File: config.mk
export PLATFORM = asap7
export DESIGN_NAME = spi_frame_sequencer
export DESIGN_NICKNAME = d
export VERILOG_FILES = /design/src/rtl/spi_seq_pkg.sv /design/src/rtl/sample_timer.sv /design/src/rtl/spi_frame_sequencer.sv
export SDC_FILE = /design/constraint.sdc
export NUM_CORES = 1
export LEC_CHECK = 0
export BUFFER_PORTS_ARGS = -buffer_cell BUFx3_ASAP7_75t_R
export CORE_ASPECT_RATIO = 0.9
export CORE_UTILIZATION = 55
export CORNER = TC
export DETAILED_ROUTE_END_ITERATION = 6
export PLACE_DENSITY = 0.84
export SLEW_MARGIN = 15
export SYNTH_ARGS = -nofsm -noshare
export SYNTH_HDL_FRONTEND = slang
export SYNTH_SLANG_ARGS = --single-unit
File: constraint.sdc
# times in ps, capacitances in fF
create_clock -name clk -period 780 [get_ports clk]
set_input_delay 39 -clock clk [delete_from_list [all_inputs] [get_ports clk]]
set_output_delay 39 -clock clk [all_outputs]
set_load 5 [all_outputs]
File: src/rtl/spi_seq_pkg.sv
// Shared types and helpers for the SPI frame sequencer: FSM states, frame layout, channel width.
package spi_seq_pkg;

    typedef enum logic [1:0] {IDLE, START, WAIT, DRAIN} state_t;

    localparam int unsigned NUM_SLAVES_DEF = 5;
    localparam int unsigned NUM_BITS_DEF   = 12;

    // Channel index width, never narrower than one bit.
    function automatic int unsigned ch_width(input int unsigned n);
        return (n > 1) ? $clog2(n) : 1;
    endfunction

    localparam int unsigned CH_W = ch_width(NUM_SLAVES_DEF);

    // Same layout as the SPI parallel frame: channel i at [i].
    typedef logic [NUM_SLAVES_DEF-1:0][NUM_BITS_DEF-1:0] frame_t;

endpackage

File: src/rtl/sample_timer.sv
// Sample period down-counter: one-cycle trigger every period_i cycles while enabled.
module sample_timer #(
    parameter int unsigned PERIOD_WIDTH = 16
) (
    input  logic                    clk_i,
    input  logic                    rst_ni,
    input  logic                    enable_i,
    input  logic [PERIOD_WIDTH-1:0] period_i,
    output logic                    trigger_o
);

    logic [PERIOD_WIDTH-1:0] cnt_q, cnt_d;
    logic                    run_q, run_d;
    logic [PERIOD_WIDTH-1:0] reload;

    // Periods of 0 and 1 both reload 0, i.e. trigger every cycle.
    assign reload    = (period_i > PERIOD_WIDTH'(1)) ? period_i - PERIOD_WIDTH'(1) : '0;
    assign trigger_o = enable_i && run_q && (cnt_q == '0);

    always_comb begin
        run_d = run_q;
        cnt_d = cnt_q;
        if (!enable_i) begin
            run_d = 1'b0;
            cnt_d = '0;
        end else if (!run_q || trigger_o) begin
            run_d = 1'b1;
            cnt_d = reload;
        end else begin
            cnt_d = cnt_q - PERIOD_WIDTH'(1);
        end
    end

    always_ff @(posedge clk_i or negedge rst_ni) begin
        if (!rst_ni) begin
            run_q <= 1'b0;
            cnt_q <= '0;
        end else begin
            run_q <= run_d;
            cnt_q <= cnt_d;
        end
    end

endmodule

File: src/rtl/spi_frame_sequencer.sv
// Triggers SPI conversions on a sample period, captures each parallel frame and streams
// it out one channel per valid/ready handshake; flags overruns and conversion timeouts.
module spi_frame_sequencer
    import spi_seq_pkg::*;
#(
    parameter int unsigned NUM_SLAVES      = NUM_SLAVES_DEF,
    parameter int unsigned NUM_BITS        = NUM_BITS_DEF,
    parameter int unsigned PERIOD_WIDTH    = 16,
    parameter int unsigned TIMEOUT_CYCLES  = 1024,
    parameter int unsigned FRAME_CNT_WIDTH = 16,
    localparam int unsigned CH_BITS        = ch_width(NUM_SLAVES)
) (
    input  logic                           clk,
    input  logic                           rst,
    input  logic                           enable,
    input  logic [PERIOD_WIDTH-1:0]        samplePeriod,
    output logic                           spiStart,
    input  logic                           spiValid,
    input  logic [NUM_SLAVES*NUM_BITS-1:0] spiData,
    output logic                           outValid,
    input  logic                           outReady,
    output logic [NUM_BITS-1:0]            outData,
    output logic [CH_BITS-1:0]             outChannel,
    output logic                           outLast,
    output logic [FRAME_CNT_WIDTH-1:0]     frameCount,
    output logic                           overrun,
    output logic                           timeout
);

    localparam int unsigned TO_W = $clog2(TIMEOUT_CYCLES + 1);
    localparam logic [TO_W-1:0] TO_MAX = TO_W'(TIMEOUT_CYCLES - 1);
    localparam logic [CH_BITS-1:0] LAST_CH = CH_BITS'(NUM_SLAVES - 1);

    state_t                               state_q, state_d;
    logic [NUM_SLAVES-1:0][NUM_BITS-1:0]  frame_q, frame_d;
    logic [TO_W-1:0]                      to_cnt_q, to_cnt_d;
    logic [FRAME_CNT_WIDTH-1:0]           frame_cnt_q, frame_cnt_d;
    logic [NUM_BITS-1:0]                  out_data_q, out_data_d;
    logic [CH_BITS-1:0]                   out_ch_q, out_ch_d;
    logic                                 out_valid_q, out_valid_d;
    logic                                 out_last_q, out_last_d;
    logic                                 spi_start_q, spi_start_d;
    logic                                 spi_valid_q;
    logic                                 overrun_q, overrun_d;
    logic                                 timeout_q, timeout_d;
    logic                                 trigger;
    logic                                 spi_valid_rise;

    sample_timer #(
        .PERIOD_WIDTH(PERIOD_WIDTH)
    ) u_sample_timer (
        .clk_i    (clk),
        .rst_ni   (rst),
        .enable_i (enable),
        .period_i (samplePeriod),
        .trigger_o(trigger)
    );

    assign spi_valid_rise = spiValid && !spi_valid_q;

    always_comb begin
        state_d     = state_q;
        frame_d     = frame_q;
        to_cnt_d    = to_cnt_q;
        frame_cnt_d = frame_cnt_q;
        out_data_d  = out_data_q;
        out_ch_d    = out_ch_q;
        out_valid_d = out_valid_q;
        out_last_d  = out_last_q;
        spi_start_d = 1'b0;
        timeout_d   = timeout_q;
        // Triggers outside IDLE (including the DRAIN->IDLE cycle) are dropped, not queued.
        overrun_d   = overrun_q | (trigger && (state_q != IDLE));

        unique case (state_q)
            IDLE: begin
                if (trigger) begin
                    state_d     = START;
                    spi_start_d = 1'b1;
                end
            end
            START: begin
                to_cnt_d = '0;
                state_d  = WAIT;
            end
            WAIT: begin
                if (spi_valid_rise) begin
                    frame_d     = spiData;
                    out_valid_d = 1'b1;
                    out_data_d  = spiData[NUM_BITS-1:0];
                    out_ch_d    = '0;
                    out_last_d  = (NUM_SLAVES == 1);
                    frame_cnt_d = frame_cnt_q + FRAME_CNT_WIDTH'(1);
                    state_d     = DRAIN;
                end else if (to_cnt_q == TO_MAX) begin
                    timeout_d = 1'b1;
                    state_d   = IDLE;
                end else begin
                    to_cnt_d = to_cnt_q + TO_W'(1);
                end
            end
            DRAIN: begin
                if (outReady) begin
                    if (out_last_q) begin
                        out_valid_d = 1'b0;
                        out_last_d  = 1'b0;
                        state_d     = IDLE;
                    end else begin
                        out_ch_d   = out_ch_q + CH_BITS'(1);
                        out_data_d = frame_q[out_ch_d];
                        out_last_d = (out_ch_d == LAST_CH);
                    end
                end
            end
        endcase
    end

    always_ff @(posedge clk or negedge rst) begin
        if (!rst) begin
            state_q     <= IDLE;
            frame_q     <= '0;
            to_cnt_q    <= '0;
            frame_cnt_q <= '0;
            out_data_q  <= '0;
            out_ch_q    <= '0;
            out_valid_q <= 1'b0;
            out_last_q  <= 1'b0;
            spi_start_q <= 1'b0;
            spi_valid_q <= 1'b0;
            overrun_q   <= 1'b0;
            timeout_q   <= 1'b0;
        end else begin
            state_q     <= state_d;
            frame_q     <= frame_d;
            to_cnt_q    <= to_cnt_d;
            frame_cnt_q <= frame_cnt_d;
            out_data_q  <= out_data_d;
            out_ch_q    <= out_ch_d;
            out_valid_q <= out_valid_d;
            out_last_q  <= out_last_d;
            spi_start_q <= spi_start_d;
            spi_valid_q <= spiValid;
            overrun_q   <= overrun_d;
            timeout_q   <= timeout_d;
        end
    end

    assign spiStart   = spi_start_q;
    assign outValid   = out_valid_q;
    assign outData    = out_data_q;
    assign outChannel = out_ch_q;
    assign outLast    = out_last_q;
    assign frameCount = frame_cnt_q;
    assign overrun    = overrun_q;
    assign timeout    = timeout_q;

endmodule

==> results of run 1 <==
[stage by stage]
stage | cells | setup WS [ps] | area [um^2]
5_1_grt | 1129 | 342 | 129
6_report | 1129 | 354 | 129
3_3_place_gp | 978 | 365 | 115
4_1_cts | 1128 | 354 | 129
3_5_place_dp | 978 | 359 | 115
2_1_floorplan | 804 | 473 | 105
[per-layer routing]
metal / GRT usage (%) / part of all wire (%) / up-vias
M1: - / - / 2887
M2: 25.6 / 34 / 4235
M3: 23.2 / 51 / 619
M4: 3.48 / 12 / 98
M5: 2.98 / 3.7 / 0
M6: 0 / 0 / 0
M7: 0 / 0 / -
[state kept, by name, indices dropped and copies added (netlist names)]
name and cells:
overrun 1, outChannel 3, spiStart 1, frame_q 60
to_cnt_q 11, frameCount 16, timeout 1, spi_valid_q 1
outLast 1, u_sample_timer.cnt_q 16, u_sample_timer.run_q 1, outValid 1
outData 12, state_q 2
[power by group through the flow]
stage	combinational [W]	clock [W]	sequential (W)
after global placement	0.000349	0	0.000327
after global routing	0.000384	0.000212	0.000329
after detailed placement	0.000354	0	0.000327
final	0.000370	0.000205	0.000326
after floorplan	0.000302	0	0.000313
after CTS	0.000365	0.000206	0.000324
[final timing paths]
| check | slack (ps) | end | start |
|---|---|---|---|
| setup / recovery | 354 | outChannel[0] | state_q[0] |
| hold / removal | 3 | frame_q[30] | rst |
| setup reg to reg | 354 | outChannel[0] | state_q[0] |
| hold reg to reg | 57 | timeout | timeout |
| max in group asynchronous | 587 | frame_q[8] | rst |
| min in group clk | 3 | u_sample_timer.cnt_q[5] | samplePeriod[4] |
[area by class of cell]
cell class,instances,area (um^2),share of cell area (%)
timing repair buffer,239,19.2,14.9
multi-input combinational,437,45.0,34.8
sequential,127,48.1,37.3
inverter,75,3.30,2.55
clock inverter,10,0.889,0.689
tap,92,2.68,2.08
tie,127,5.55,4.30
clock buffer,22,4.36,3.38
[logic make-up after synthesis]
kind of cell / synth area share, %
simple gates: 19.0
compound gates: 21.1
flops: 48.5
buf+inv: 6.15
xor+xnor: 5.19
other cells: 0.0441
[synthesized netlist by cell type, drive strengths merged]
library cell,count,area [um^2]
DFFASRHQN,127,48.1
AO21,84,7.35
INV,75,3.30
NOR2,50,4.37
NAND2,42,3.67
BUF,38,2.81
AND2,37,3.24
OA21,34,3.47
XNOR2,32,5.15
OA211,22,2.57
OR3,19,1.66
AO32,18,2.10
AND3,15,1.31
OAI21,15,1.75
OR4,14,1.43
AND4,11,1.12
OA22,9,1.31
OR2,9,0.787
AOI21,8,0.933
OR5,8,0.933
AND5,3,0.350
AO211,3,0.700
AOI221,3,0.612
OAI22,1,0.146
TIEHI,1,0.0437
[worst register-to-register path, delay by kind of cell, from the launching register on]
family             cells  stage delay, ps
and+or+nand+nor        3             203
AOI/OAI and AO/OA      2             117
DFF                    1              86
==> qor.yml, run 1 <==
intPower_w: 0.000577
vias: 7839
slew_viol_final: 0
ys_seq_area_share_pct: 48.5
worst_r2r_path_depth: 5
clkPwrFrac_pct: 22.8
numCtsBuffers: 17
power_frac_comb_pct: 41.0
drc: 0
crit_top_cell: "AND2x2"
cts_max_path_buffers: 2
status: "finished, final reports clean"
synth_cell_types: 28
power_density_nw_per_um2: 6970
worst_path_largest_cell_delay_ps: 100
drt-m2-wl_um: 729
clockRootBuffer: "BUFx4"
wl_per_cell_um: 1.92
grt_overflow: 0
place_congestion: 0.584
relSlewSlack_pct: 14.0
cp_max_fo: 27
tns_ps: 0
finalPower_w: 0.000900
critPathTopFamily: "simple AND/OR/NAND/NOR gates"
worst_ir_drop_vdd_mv: 2.94
fin_crit_sh_pct: 54.6
cp_num_buf_inv: 0
num_antenna_cells: 0
path_cells: "NOR2x1 -> AND2x2 -> OAI22x1 -> AND2x2 -> AO21x1"
finalClockSkew_ps: 5.29
die_w_um: 16.2
hpwl_um: 1440
setup_violations: 0
cts_post_setup_buffers_inserted: 0
insertion_delay_ps: 84
wl_m4_um: 250
ys_ff_latch: 127
nFillCells: 815
critPathRequiredTime_ps: 843
area_delta_synth_final_pct: 30.1
postSynthCellCount: 678
worstSetupPathType: "flip-flop to flip-flop"
worst_pin_slew_ps: 275
fp.coreArea_um2: 175
drv_cap: 0
grt_max_degree: 95
sw_frac_of_total_pct: 35.9
mostFrequentLayoutCells: "DFFASRHQNx1, TIEHIx1, BUFx2, BUFx3, AO21x1"
fin_nets: 1105
cts_tree: "done"
grt_setup_unrepaired: "false"
p_sw_w: 0.000323
final_core_util_pct: 73.8
min_period_ps: 426
row_count: 46
layout-drive-gt1-share_pct: 40.2
end_kind: "flip-flop"
hold_ws_ps: 2.55
syn_area_per_cell_um2: 0.146
ys_warn_count: 1
grt_util_all_layers_pct: 11.3
crit_arrival_ps: 489
hp-class: "primary input to asynchronous set/reset pin"
wl_um: 2170
seqPwrFrac_pct: 36.2
clk_pin_slew_worst_paths_ps: 15
syn_area_um2: 99.3
p_leak_nw: 93.3
hold_viol: 0
htree_levels: 4
routed-wl-m3_um: 1110
dr.pass1.iters: 4
maxClockFrequency_mhz: 2350
path_depth: 5
start_util_pct: 56.7
fp.dieH_um: 14.7
cts_sinks: 127
dieArea_um2: 238
numPortBuffers: 116
grt_pass1_wl_um: 3450
via_per_inst: 6.94
ctsResizeCount: 0
io_pins: 117
ant_nets: 0
start_kind: "flip-flop"
grt_pass1_vias: 7134
drtIter0Drc: 205
crit_slowest_cell: "OAI22x1"
cts_hold_buf: 118
Power figures use the tool's default switching activity.
==> inputs of run 2 (changes only) <==
--- a/config.mk
+++ b/config.mk
@@ -5,9 +5,10 @@
 export SDC_FILE = /design/constraint.sdc
 export NUM_CORES = 1
 export LEC_CHECK = 0
+export ABC_AREA = 1
 export BUFFER_PORTS_ARGS = -buffer_cell BUFx3_ASAP7_75t_R
 export CORE_ASPECT_RATIO = 0.9
-export CORE_UTILIZATION = 55
+export CORE_UTILIZATION = 53
 export CORNER = TC
 export DETAILED_ROUTE_END_ITERATION = 6
 export PLACE_DENSITY = 0.84
==> constraint.sdc (replaced) <==
# times in ps, capacitances in fF
create_clock -name clk -period 370 [get_ports clk]
set_input_delay 18.5 -clock clk [delete_from_list [all_inputs] [get_ports clk]]
set_output_delay 18.5 -clock clk [all_outputs]
set_load 5 [all_outputs]
==> run 2 against run 1 <==
Compared with the run above:
- sequential share of layout area down 4.6 points
- synthesized cell count grew 14%
- die area rose by 12%
- global-route usage up 0.34 points
- utilization is 0.43 points higher
- largest power group unchanged
- register-to-register slack got worse by 330 ps
- first-iteration DRC count shrank 13%
- final cell count up 19%
- worst setup slack got worse by 330 ps
- clock-buffer cell count fell by 4
==> qor.yml, run 2 <==
status: "finished, final reports clean"
cts_sinks: 127
end_kind: "flip-flop"
maxClockFrequency_mhz: 2870
largest_register_ffs: 60
ys_seq_area_share_pct: 44.4
ys_ff_latch: 127
postSynthCellCount: 771
vias: 8721
tns_ps: 0
hpwl_um: 1580
fin_nets: 1315
fin_crit_sh_pct: 94.3
grt_max_degree: 55
busiest_layer: "M2"
dieArea_um2: 266
via_per_inst: 6.48
finalClockSkew_ps: 5.03
row_count: 49
fp.dieH_um: 15.6
grt_pass1_vias: 8233
area_delta_synth_final_pct: 36.0
hp-class: "primary input to flip-flop"
setup_violations: 0
relSlewSlack_pct: 39.5
layout-drive-gt1-share_pct: 38.2
synth_top_cell_area_share_pct: 44.4
grt_util_all_layers_pct: 11.6
use_m2_pct: 26.4
cts_tree: "done"
mostFrequentLayoutCells: "BUFx2, BUFx3, DFFASRHQNx1, TIEHIx1, NOR2x1"
ant_nets: 0
min_period_ps: 349
synth_cell_types: 35
use_m3_pct: 23.4
start_util_pct: 54.6
start_kind: "flip-flop"
yosysMostFrequentCell: "DFFASRHQNx1"
regMostFlops: "frame_q"
sw_frac_of_total_pct: 40.4
layout_commonest_cell: "BUFx2"
grt_pass1_wl_um: 4000
p_sw_w: 0.000823
dr.pass1.iters: 4
numCtsBuffers: 17
worst_ir_drop_vdd_mv: 6.49
clockRootBuffer: "BUFx4"
clkPwrFrac_pct: 19.9
dpl_cell_area_um2: 126
p_leak_nw: 108
num_antenna_cells: 0
fp.coreArea_um2: 199
power_frac_comb_pct: 48.2
syn_area_um2: 108
yosys-top-cells-area: "DFFASRHQNx1, NOR2x1, AO21x1"
drtIter0Drc: 179
cts_max_path_buffers: 2
drv_cap: 0
numPortBuffers: 116
critPathRequiredTime_ps: 446
seqPwrFrac_pct: 31.9
wl_per_cell_um: 1.84
final_core_util_pct: 74.2
cp_max_fo: 10
power_density_nw_per_um2: 13800
synthFlopType: "DFFASRHQNx1"
fin_area_um2: 147
yosys-top-cells-count: "DFFASRHQNx1, NOR2x1, AO21x1, INVx1, NAND2x1"
drc: 0
slew_viol_final: 0
io_pins: 117
syn_area_per_cell_um2: 0.141
clk_pin_slew_worst_paths_ps: 15
htree_levels: 4
hold_viol: 0
grt_setup_unrepaired: "false"
worstSetupPathType: "flip-flop to flip-flop"
ys_warn_count: 1
intPower_w: 0.00121
async_flop_share_pct: 100
insertion_delay_ps: 83
m4_usage_pct: 4.21
place_congestion: 0.573
grt_overflow: 0
die_w_um: 17.1
wl_um: 2470
worst_pin_slew_ps: 194
crit_arrival_ps: 425
synth_top_area_cell: "DFFASRHQNx1"
-- run 2: cell types whose count changed in the layout (fill, tap and decap cells not counted), moves of 17 or more --
cell / before / now
BUFx2: 119 / 217
NOR2x1: 50 / 97
OAI21x1: 15 / 60
AND3x1: 15 / 39
XNOR2x2: 31 / 7
OA211x2: 22 / 0
OA21x2: 34 / 12
XOR2x2: 0 / 21
NAND2x1: 42 / 61
AO32x1: 18 / 1
-- run 2: area by class of cell --
class,instances,area (um^2)
inverter,95,4.34
timing repair buffer,354,28.5
fill,865,51.2
multi-input combinational,512,52.7
clock buffer,18,3.54
sequential,127,48.1
clock inverter,14,1.74
tie,127,5.55
tap,98,2.86
-- run 2: cells by family after synthesis --
family          Yosys count  synth area share [%]
compound gates          202                  19.6
simple gates            282                  24.9
flops                   127                  44.4
other cells               1                0.0404
buf+inv                 131                  6.86
xor+xnor                 28                  4.14
-- run 2: power groups by stage --
stage	clock network (W)	logic (W)	registers, W
floorplan	0	0.000707	0.000640
global placement	0	0.000839	0.000651
detailed placement	0	0.000848	0.000654
CTS	0.000407	0.000960	0.000647
global route	0.000422	0.00102	0.000656
finish	0.000406	0.000982	0.000649
-- run 2: worst paths after layout --
| kind | startpoint | end | slack [ps] | cells past startpoint |
|---|---|---|---|---|
| worst max-delay path | u_sample_timer.cnt_q[0] | u_sample_timer.cnt_q[15] | 21 | 11 |
| worst min-delay path | samplePeriod[5] | u_sample_timer.cnt_q[5] | 4 | 5 |
| worst max register to register | u_sample_timer.cnt_q[0] | u_sample_timer.cnt_q[15] | 21 | 11 |
| worst min register to register | to_cnt_q[10] | to_cnt_q[10] | 56 | 1 |
| max in group asynchronous | rst | frame_q[34] | 261 | 7 |
| min in group asynchronous | rst | frame_q[55] | 10 | 5 |
-- run 2: timing repair --
action,4_1_cts,5_1_grt
hold buffers,215,2
endpoints found under the hold margin,153,16
gates resized for setup,0,0
setup buffers,0,0
-- run 2: worst max-delay path, cell delays in order (launching register included) --
cell and delay [ps]:
DFFASRHQNx1 80, NAND2x2 24, NOR2x2 24, NAND2x2 23, NOR2x2 25, AOI21x1 26, BUFx3 42, INVx5 18
NAND3x1 18, BUFx2 21, AOI21x1 9, BUFx2 27
-- run 2: per-stage QoR --
step	cells	power [W]	setup slack (ps)	hold WS, ps
detailed placement	1094	0.00150	46.5	24.2
CTS	1341	0.00201	20.3	0.182
global route	1345	0.00210	6.83	0.426
floorplan	897	0.00135	71.7	-2.66
finish	1345	0.00204	21.0	3.58
global placement	1094	0.00149	54.3	24.1
-- run 2: routing by layer --
layer	up-vias	wire (um)
M1	3311	-
M2	4591	792
M3	733	1230
M4	86	371
M5	0	84
M6	0	0
M7	-	0
==> inputs of run 3 (changes only) <==
--- a/config.mk
+++ b/config.mk
@@ -11,6 +11,7 @@
 export CORE_UTILIZATION = 53
 export CORNER = TC
 export DETAILED_ROUTE_END_ITERATION = 6
+export HOLD_SLACK_MARGIN = 6.0
 export PLACE_DENSITY = 0.84
 export SLEW_MARGIN = 15
 export SYNTH_ARGS = -nofsm -noshare
==> run 3 against run 2 <==
Compared with the run above:
- via count is 4.8% higher
- critical path depth stayed put
- flip-flop and latch count stayed put
- utilization is 2.0 points higher
- sequential power is 0.6% higher
- die area stayed put
- global-route usage is 0.097 points higher
- maximum frequency hardly changed
- first-iteration DRC count is 7.3% higher
- power is 1.2% higher
- clock skew is 2.4 ps higher
==> qor.yml, run 3 (synthesis gave the netlist of run 2 again) <==
layout_commonest_cell: "BUFx2"
dr.pass1.iters: 4
clockRootBuffer: "BUFx4"
final_cell_count_no_fill: 1406
routed-wl-m3_um: 1360
fin_nets: 1376
num_antenna_cells: 0
hp-class: "primary input to flip-flop"
tns_ps: 0
wl_per_cell_um: 1.90
start_kind: "flip-flop"
io_pins: 117
placedCellCount: 1094
die_w_um: 17.1
htree_levels: 4
cts_sinks: 127
worst_ir_drop_vdd_mv: 5.79
row_count: 49
p_leak_nw: 112
min_period_ps: 349
ctsResizeCount: 0
fp.dieH_um: 15.6
status: "finished, final reports clean"
cp_max_fo: 10
finalClockSkew_ps: 7.47
end_kind: "flip-flop"
numCtsBuffers: 17
layout-drive-gt1-share_pct: 41.1
area_delta_synth_final_pct: 39.7
dieArea_um2: 266
drt-m2-wl_um: 821
vias: 9142
mostFrequentLayoutCells: "BUFx2, BUFx3, DFFASRHQNx1, TIEHIx1, NOR2x1"
numPortBuffers: 116
grt_overflow: 0
grt_pass1_vias: 8337
fin_crit_sh_pct: 94.4
hpwl_um: 1580
worstSetupPathType: "flip-flop to flip-flop"
worst_pin_slew_ps: 256
wl_um: 2670
slew_viol_final: 0
power_density_nw_per_um2: 13600
drc: 0
cts_max_path_buffers: 2
wl_m4_um: 393
place_congestion: 0.573
via_per_inst: 6.50
ant_nets: 0
worst_r2r_path_depth: 11
nFillCells: 837
fp.coreArea_um2: 199
clk_pin_slew_worst_paths_ps: 16
critPathRequiredTime_ps: 446
insertion_delay_ps: 86
crit_arrival_ps: 425
drv_cap: 0
regMostFlops: "frame_q"
setup_violations: 0
hold_viol: 0
grt_setup_unrepaired: "false"
grt_util_all_layers_pct: 11.7
largest_register_ffs: 60
maxClockFrequency_mhz: 2860
cts_tree: "done"
grt_max_degree: 55
grt_pass1_wl_um: 4030
drtIter0Drc: 192
hold_depth: 6
start_util_pct: 54.6
relSlewSlack_pct: 20.1
## run 3: changes by cell type in the layout (fill, tap and decap cells not counted)
| cell | delta |
|---|---|
| BUFx16f | -2 |
| BUFx2 | +63 |
## run 3: worst paths after layout
path / startpoint / endpoint / slack, ps
min in group asynchronous: rst / frame_q[15] / 11
max in group asynchronous: rst / frame_q[29] / 252
min reg2reg: to_cnt_q[10] / to_cnt_q[10] / 56
max: u_sample_timer.cnt_q[0] / u_sample_timer.cnt_q[15] / 21
max reg2reg: u_sample_timer.cnt_q[0] / u_sample_timer.cnt_q[15] / 21
min: samplePeriod[1] / u_sample_timer.cnt_q[1] / 8
## run 3: cell type report
cell class / instances / area [um^2] / area share, %
clock buffers: 18 / 3.54 / 2.34
clock inverters: 14 / 1.74 / 1.15
inverters: 95 / 4.34 / 2.87
multi-input cells: 512 / 52.7 / 34.8
flip-flops and latches: 127 / 48.1 / 31.8
well taps: 98 / 2.86 / 1.89
tie cells: 127 / 5.55 / 3.67
repair buffers: 415 / 32.4 / 21.4
## run 3: stage by stage
stage | hold slack [ps] | area, um^2 | setup slack (ps) | utilization [%] | total power [W]
floorplan | -2.66 | 114 | 71.7 | - | 0.00135
global placement | 24.1 | 126 | 54.3 | 63.3 | 0.00149
detailed placement | 24.2 | 126 | 46.5 | 63.3 | 0.00150
CTS | -29.8 | 147 | 20.3 | 74.2 | 0.00202
global route | 6.05 | 151 | 6.94 | 76.2 | 0.00212
finish | 7.67 | 151 | 20.8 | 76.2 | 0.00206
## run 3: layer usage
layer / global-route usage [%] / vias to the layer above / share of wire, %
M3: 24.2 / 798 / 51
M4: 4.39 / 92 / 15
M7: 0 / - / 0
M1: - / 3433 / -
M6: 0 / 0 / 0
M2: 26.1 / 4817 / 31
M5: 2.75 / 2 / 3.5
## run 3: report_power, final
| group | total (W) | internal, W | switching (W) |
|---|---|---|---|
| clock | 0.000412 | 0.000218 | 0.000194 |
| combinational | 0.000998 | 0.000453 | 0.000545 |
| sequential | 0.000653 | 0.000550 | 0.000102 |
| total | 0.00206 | 0.00122 | 0.000841 |
## run 3: worst max-delay path, stage by stage (launching register included)
cell,delay (ps)
DFFASRHQNx1,80
NAND2x2,24
NOR2x2,24
NAND2x2,23
NOR2x2,25
AOI21x1,26
BUFx3,42
INVx5,18
NAND3x1,18
BUFx2,21
AOI21x1,9
BUFx2,27
## run 3: what timing repair did
action	in CTS	in global routing
endpoints found under the hold margin	155	46
setup endpoints to repair	0	0
hold buffers	227	53
setup buffers	0	0
